## src/rtl/maxnet_iterator.sv

```systemverilog
// Iterative Maxnet lateral-inhibition stage for a four-neuron winner-take-all network.
// Loads clamped activations, alternates CHECK/UPDATE until the detector reports one survivor.
module maxnet_iterator #(
  parameter logic signed [31:0] EPS      = 32'sd13107,
  parameter int                 FRAC     = 16,
  parameter int                 MAX_ITER = 64
) (
  input  logic               clk,
  input  logic               rst_n,
  input  logic               start,
  input  logic signed [31:0] in1,
  input  logic signed [31:0] in2,
  input  logic signed [31:0] in3,
  input  logic signed [31:0] in4,
  input  logic               single_active,
  output logic signed [31:0] x1,
  output logic signed [31:0] x2,
  output logic signed [31:0] x3,
  output logic signed [31:0] x4,
  output logic               busy,
  output logic               done,
  output logic [3:0]         winner,
  output logic               timeout,
  output logic [7:0]         iter_count
);

  typedef enum logic [1:0] {IDLE, CHECK, UPDATE} state_t;

  state_t             state;
  logic signed [31:0] xr    [4];
  logic signed [31:0] xnext [4];
  logic signed [33:0] s     [4];
  logic signed [65:0] p     [4];
  logic signed [65:0] diff  [4];
  logic [3:0]         onehot;
  logic signed [31:0] best;

  assign x1 = xr[0];
  assign x2 = xr[1];
  assign x3 = xr[2];
  assign x4 = xr[3];

  // Each neuron is inhibited by EPS times the sum of the other three, then ReLU'd.
  always_comb begin
    for (int i = 0; i < 4; i++) begin
      s[i] = 34'sd0;
      for (int j = 0; j < 4; j++) begin
        if (j != i) s[i] = s[i] + 34'(xr[j]);
      end
      p[i]    = (66'(EPS) * 66'(s[i])) >>> FRAC;
      diff[i] = 66'(xr[i]) - p[i];
      if (diff[i] <= 0)
        xnext[i] = 32'sd0;
      else if (diff[i] > 66'sh7FFFFFFF)
        xnext[i] = 32'sh7FFFFFFF;
      else
        xnext[i] = diff[i][31:0];
    end
  end

  // Strict greater-than keeps the lowest index on ties; zero activations never win.
  always_comb begin
    onehot = 4'b0000;
    best   = 32'sd0;
    for (int i = 0; i < 4; i++) begin
      if (xr[i] > best) begin
        best      = xr[i];
        onehot    = 4'b0000;
        onehot[i] = 1'b1;
      end
    end
  end

  always_ff @(posedge clk or negedge rst_n) begin
    if (!rst_n) begin
      state      <= IDLE;
      for (int i = 0; i < 4; i++) xr[i] <= 32'sd0;
      busy       <= 1'b0;
      done       <= 1'b0;
      winner     <= 4'b0000;
      timeout    <= 1'b0;
      iter_count <= 8'd0;
    end else begin
      done <= 1'b0;
      case (state)
        IDLE: begin
          if (start) begin
            xr[0]      <= in1[31] ? 32'sd0 : in1;
            xr[1]      <= in2[31] ? 32'sd0 : in2;
            xr[2]      <= in3[31] ? 32'sd0 : in3;
            xr[3]      <= in4[31] ? 32'sd0 : in4;
            iter_count <= 8'd0;
            winner     <= 4'b0000;
            timeout    <= 1'b0;
            busy       <= 1'b1;
            state      <= CHECK;
          end
        end
        CHECK: begin
          if (single_active || iter_count == 8'(MAX_ITER)) begin
            done    <= 1'b1;
            busy    <= 1'b0;
            winner  <= onehot;
            timeout <= !single_active;
            state   <= IDLE;
          end else begin
            state <= UPDATE;
          end
        end
        UPDATE: begin
          for (int i = 0; i < 4; i++) xr[i] <= xnext[i];
          iter_count <= iter_count + 8'd1;
          state      <= CHECK;
        end
        default: state <= IDLE;
      endcase
    end
  end

endmodule

```

## config.mk

```make
export PLATFORM = asap7
export DESIGN_NAME = maxnet_iterator
export DESIGN_NICKNAME = d
export VERILOG_FILES = /design/src/rtl/maxnet_iterator.sv
export SDC_FILE = /design/constraint.sdc
export NUM_CORES = 2
export LEC_CHECK = 0
export ABC_AREA = 1
export BUFFER_PORTS_ARGS = -buffer_cell BUFx3_ASAP7_75t_R
export CAP_MARGIN = 20
export CORE_UTILIZATION = 55
export CORNER = TC
export DETAILED_ROUTE_END_ITERATION = 16
export GPL_TIMING_DRIVEN = 0
export PLACE_DENSITY = 0.78
export SYNTH_ARGS = -nofsm -noshare
export SYNTH_HDL_FRONTEND = slang
export SYNTH_SLANG_ARGS = --single-unit
```

## constraint.sdc

```tcl
# times in ps, capacitances in fF
create_clock -name clk -period 2040 [get_ports clk]
set_clock_uncertainty 20 [all_clocks]
set_input_delay 102 -clock clk [delete_from_list [all_inputs] [get_ports clk]]
set_output_delay 102 -clock clk [all_outputs]
set_load 5 [all_outputs]
```

==> results by group <==
Worst setup path
  – Worst stage delay on the critical path: 104 ps
  – CP max FO: 10
  – Crit path DAT: between 1500 and 2000 ps
  – CP required: around 2100 ps
  – CP endpoint kind: flip-flop
  – Slowest CP cell: FAx1
  – WS Path Type: flip-flop to flip-flop
  – Crit path launch type: flip-flop

Finish
  – Area growth syn-to-layout: 5.547%
  – Fraction of layout cells with a size suffix above 1: between 20% and 30%
  – Final #Nets: 10210
  – # fillers: 9130
  – Inserted Diodes: 0

GRT
  – Grt ovf: 0
  – First-pass GRT wire length: roughly 38 mm
  – Largest net degree at the start of global routing: 50
  – Vias in the first global route: 69050
  – GRT Total Usage: between 10% and 20%

Routing
  – DR vias: 74740
  – # DRC: 0
  – Vias per std cell: about 7.6
  – Final wirelength: roughly 26 mm
  – Initial drt markers: about 1300
  – Routed Antenna Nets: 0
  – First drt pass iteration count: 4
  – WL per Instance: 2.622 um

Synthesis
  – Post-synthesis sequential area ratio: under 10%
  – Post-synth top cells: INVx1, NOR2x1, XOR2x2
  – Ys async rst share: between 90% and 100%
  – Area leader, netlist: XOR2x2
  – Top post-synthesis cells by area: XOR2x2, FAx1, NOR2x1, INVx1, AND2x2
  – Most common cell in the synthesized netlist: INVx1
  – Synth Cell Area: ~960 sq um
  – Top FF cell, synth: DFFASRHQNx1
  – Cells after Synth: approximately 9000
  – Avg Inst Size Synth: ~0.11 sq um
  – Synth unique cells: 46
  – Flops & latches, synth: about 140
  – Post-synth top area share: 16.10%
  – Synth warnings: 1

Timing
  – Final Slew Violations: 0
  – # setup viols final: 0
  – Setup TNS: 0 ps
  – RSZ-0062 raised after global routing: false
  – Fin. Hold Viols: 0
  – Tightest Pin Transition: around 270 ps
  – Hold Slack: 4.207 ps
  – Post-layout min period: roughly 1900 ps
  – Fmax: 525.7 MHz
  – Tcrit/Tclk final: between 90% and 100%
  – Slew HR: 16.98%

Clock network
  – Num Clock Sinks: between 100 and 150
  – CTS root buf: BUFx8
  – Worst-path clk slew: 14 ps
  – Skew-Pair Late Insertion Delay: slightly below 90 ps
  – H-Tree Depth: 4
  – Clock tree buffer depth: 2
  – Post-CTS Hold Fix Bufs: 0
  – Total CTS buffers: 17
  – CTS tree: built

Placed design
  – Dpl hpwl: ~23 mm
  – GP Congestion: slightly below 0.7
  – Port Buffer Count: 270

Die
  – Initial core utilization: a little under three fifths
  – Std cell rows: around 150
  – Vert. Die Dim: about 44 um
  – Die W: 43.76 um
  – Die Footprint: approximately 0.0019 sq mm
  – Io pins: 275
  – Core area: approximately 0.0017 sq mm

Hold path
  – Hold Crit Class: primary input to asynchronous set/reset pin

Job
  – Total of max-cap violations: 0

Status
  – Status: finished, final reports clean
stage by stage:
stage	area [sq um]	cells	setup WS, ps	util, %
4_1_cts	1012	9885	58.12	58.40
2_1_floorplan	968.7	9195	268.1	-
3_3_place_gp	1004	9851	89.31	57.89
6_report	1013	9887	137.7	58.41
5_1_grt	1013	9887	83.02	58.41
3_5_place_dp	1004	9853	67.53	57.95
flip-flops by register name, summed over array words and instances (netlist names), 2 cells and up:
signal / flops
x1: 31
x2: 31
x3: 31
x4: 31
iter_count: 8
winner: 4
state: 2
timing repair:
item,in CTS,in global routing
resized for setup,0,0
setup buffers,0,2
setup endpoints to repair,0,20
metal layers:
layer	wire, um	track usage, %
M2	7607	34.00
M3	13030	34.36
M4	4024	5.195
M5	1215	4.496
M6	24	0.003211
M7	15	0.07792
layout make-up:
cell class	instances	area [sq um]	area share, %
clock buffers	19	5.686	0.5616
flip-flops and latches	141	53.45	5.279
tie cells	215	9.404	0.9288
inverters	1808	79.24	7.826
plain buffers	162	13.43	1.326
repair buffers	274	24.68	2.438
multi-input cells	6869	813.1	80.30
well taps	386	11.26	1.112
clock inverters	13	2.274	0.2246
worst max-delay path, delay by kind of cell, from the launching register on:
family          cells  cell delay (ps)
xor+xnor            5              239
flops               1               57
compound gates     20              511
buf+inv            10              277
simple gates       18              348
fa+ha+maj           7              404
layout by cell type, fill, tap and decap left out, types with 34 or more instances in the layout:
cell type / instances
NAND2x1: 699
AND2x2: 858
AO221x1: 54
NAND3x1: 118
OAI21x1: 461
BUFx3: 273
TIEHIx1: 181
AOI21x1: 634
FAx1: 588
OA21x2: 246
NOR2x1: 1062
OR3x1: 49
TIELOx1: 34
XNOR2x2: 182
AND3x1: 118
XOR2x2: 963
NOR3x1: 53
AO21x1: 569
INVx1: 1800
DFFASRHQNx1: 141
BUFx2: 137
cell families after synthesis:
logic type	count (synthesis)	synth area share (%)
buffers and inverters	1970	9.660
AO/OA/AOI/OAI	2060	23.39
other	2	0.009119
flip-flops	141	5.572
adder cells (fa/ha/maj)	619	12.94
AND/OR/NAND/NOR	3043	29.25
XOR/XNOR	1147	19.18
path summary, 6_finish.rpt:
kind                                      from                   to  slack, ps  depth (start not counted)
min in group clk                 single_active  timeout$_DFFE_PN0P_         22                          3
setup / recovery             x2[1]$_DFFE_PN0P_   x3[23]$_DFFE_PN0P_        138                         60
max in group asynchronous                rst_n    x1[0]$_DFFE_PN0P_       1838                          2
setup reg to reg             x2[1]$_DFFE_PN0P_   x3[23]$_DFFE_PN0P_        138                         60
hold reg to reg            timeout$_DFFE_PN0P_  timeout$_DFFE_PN0P_         37                          1
hold / removal                           rst_n   x4[17]$_DFFE_PN0P_          4                          1
Power is not shown: default switching activity piles up to over one toggle a cycle in this logic, so the estimate is an artifact.
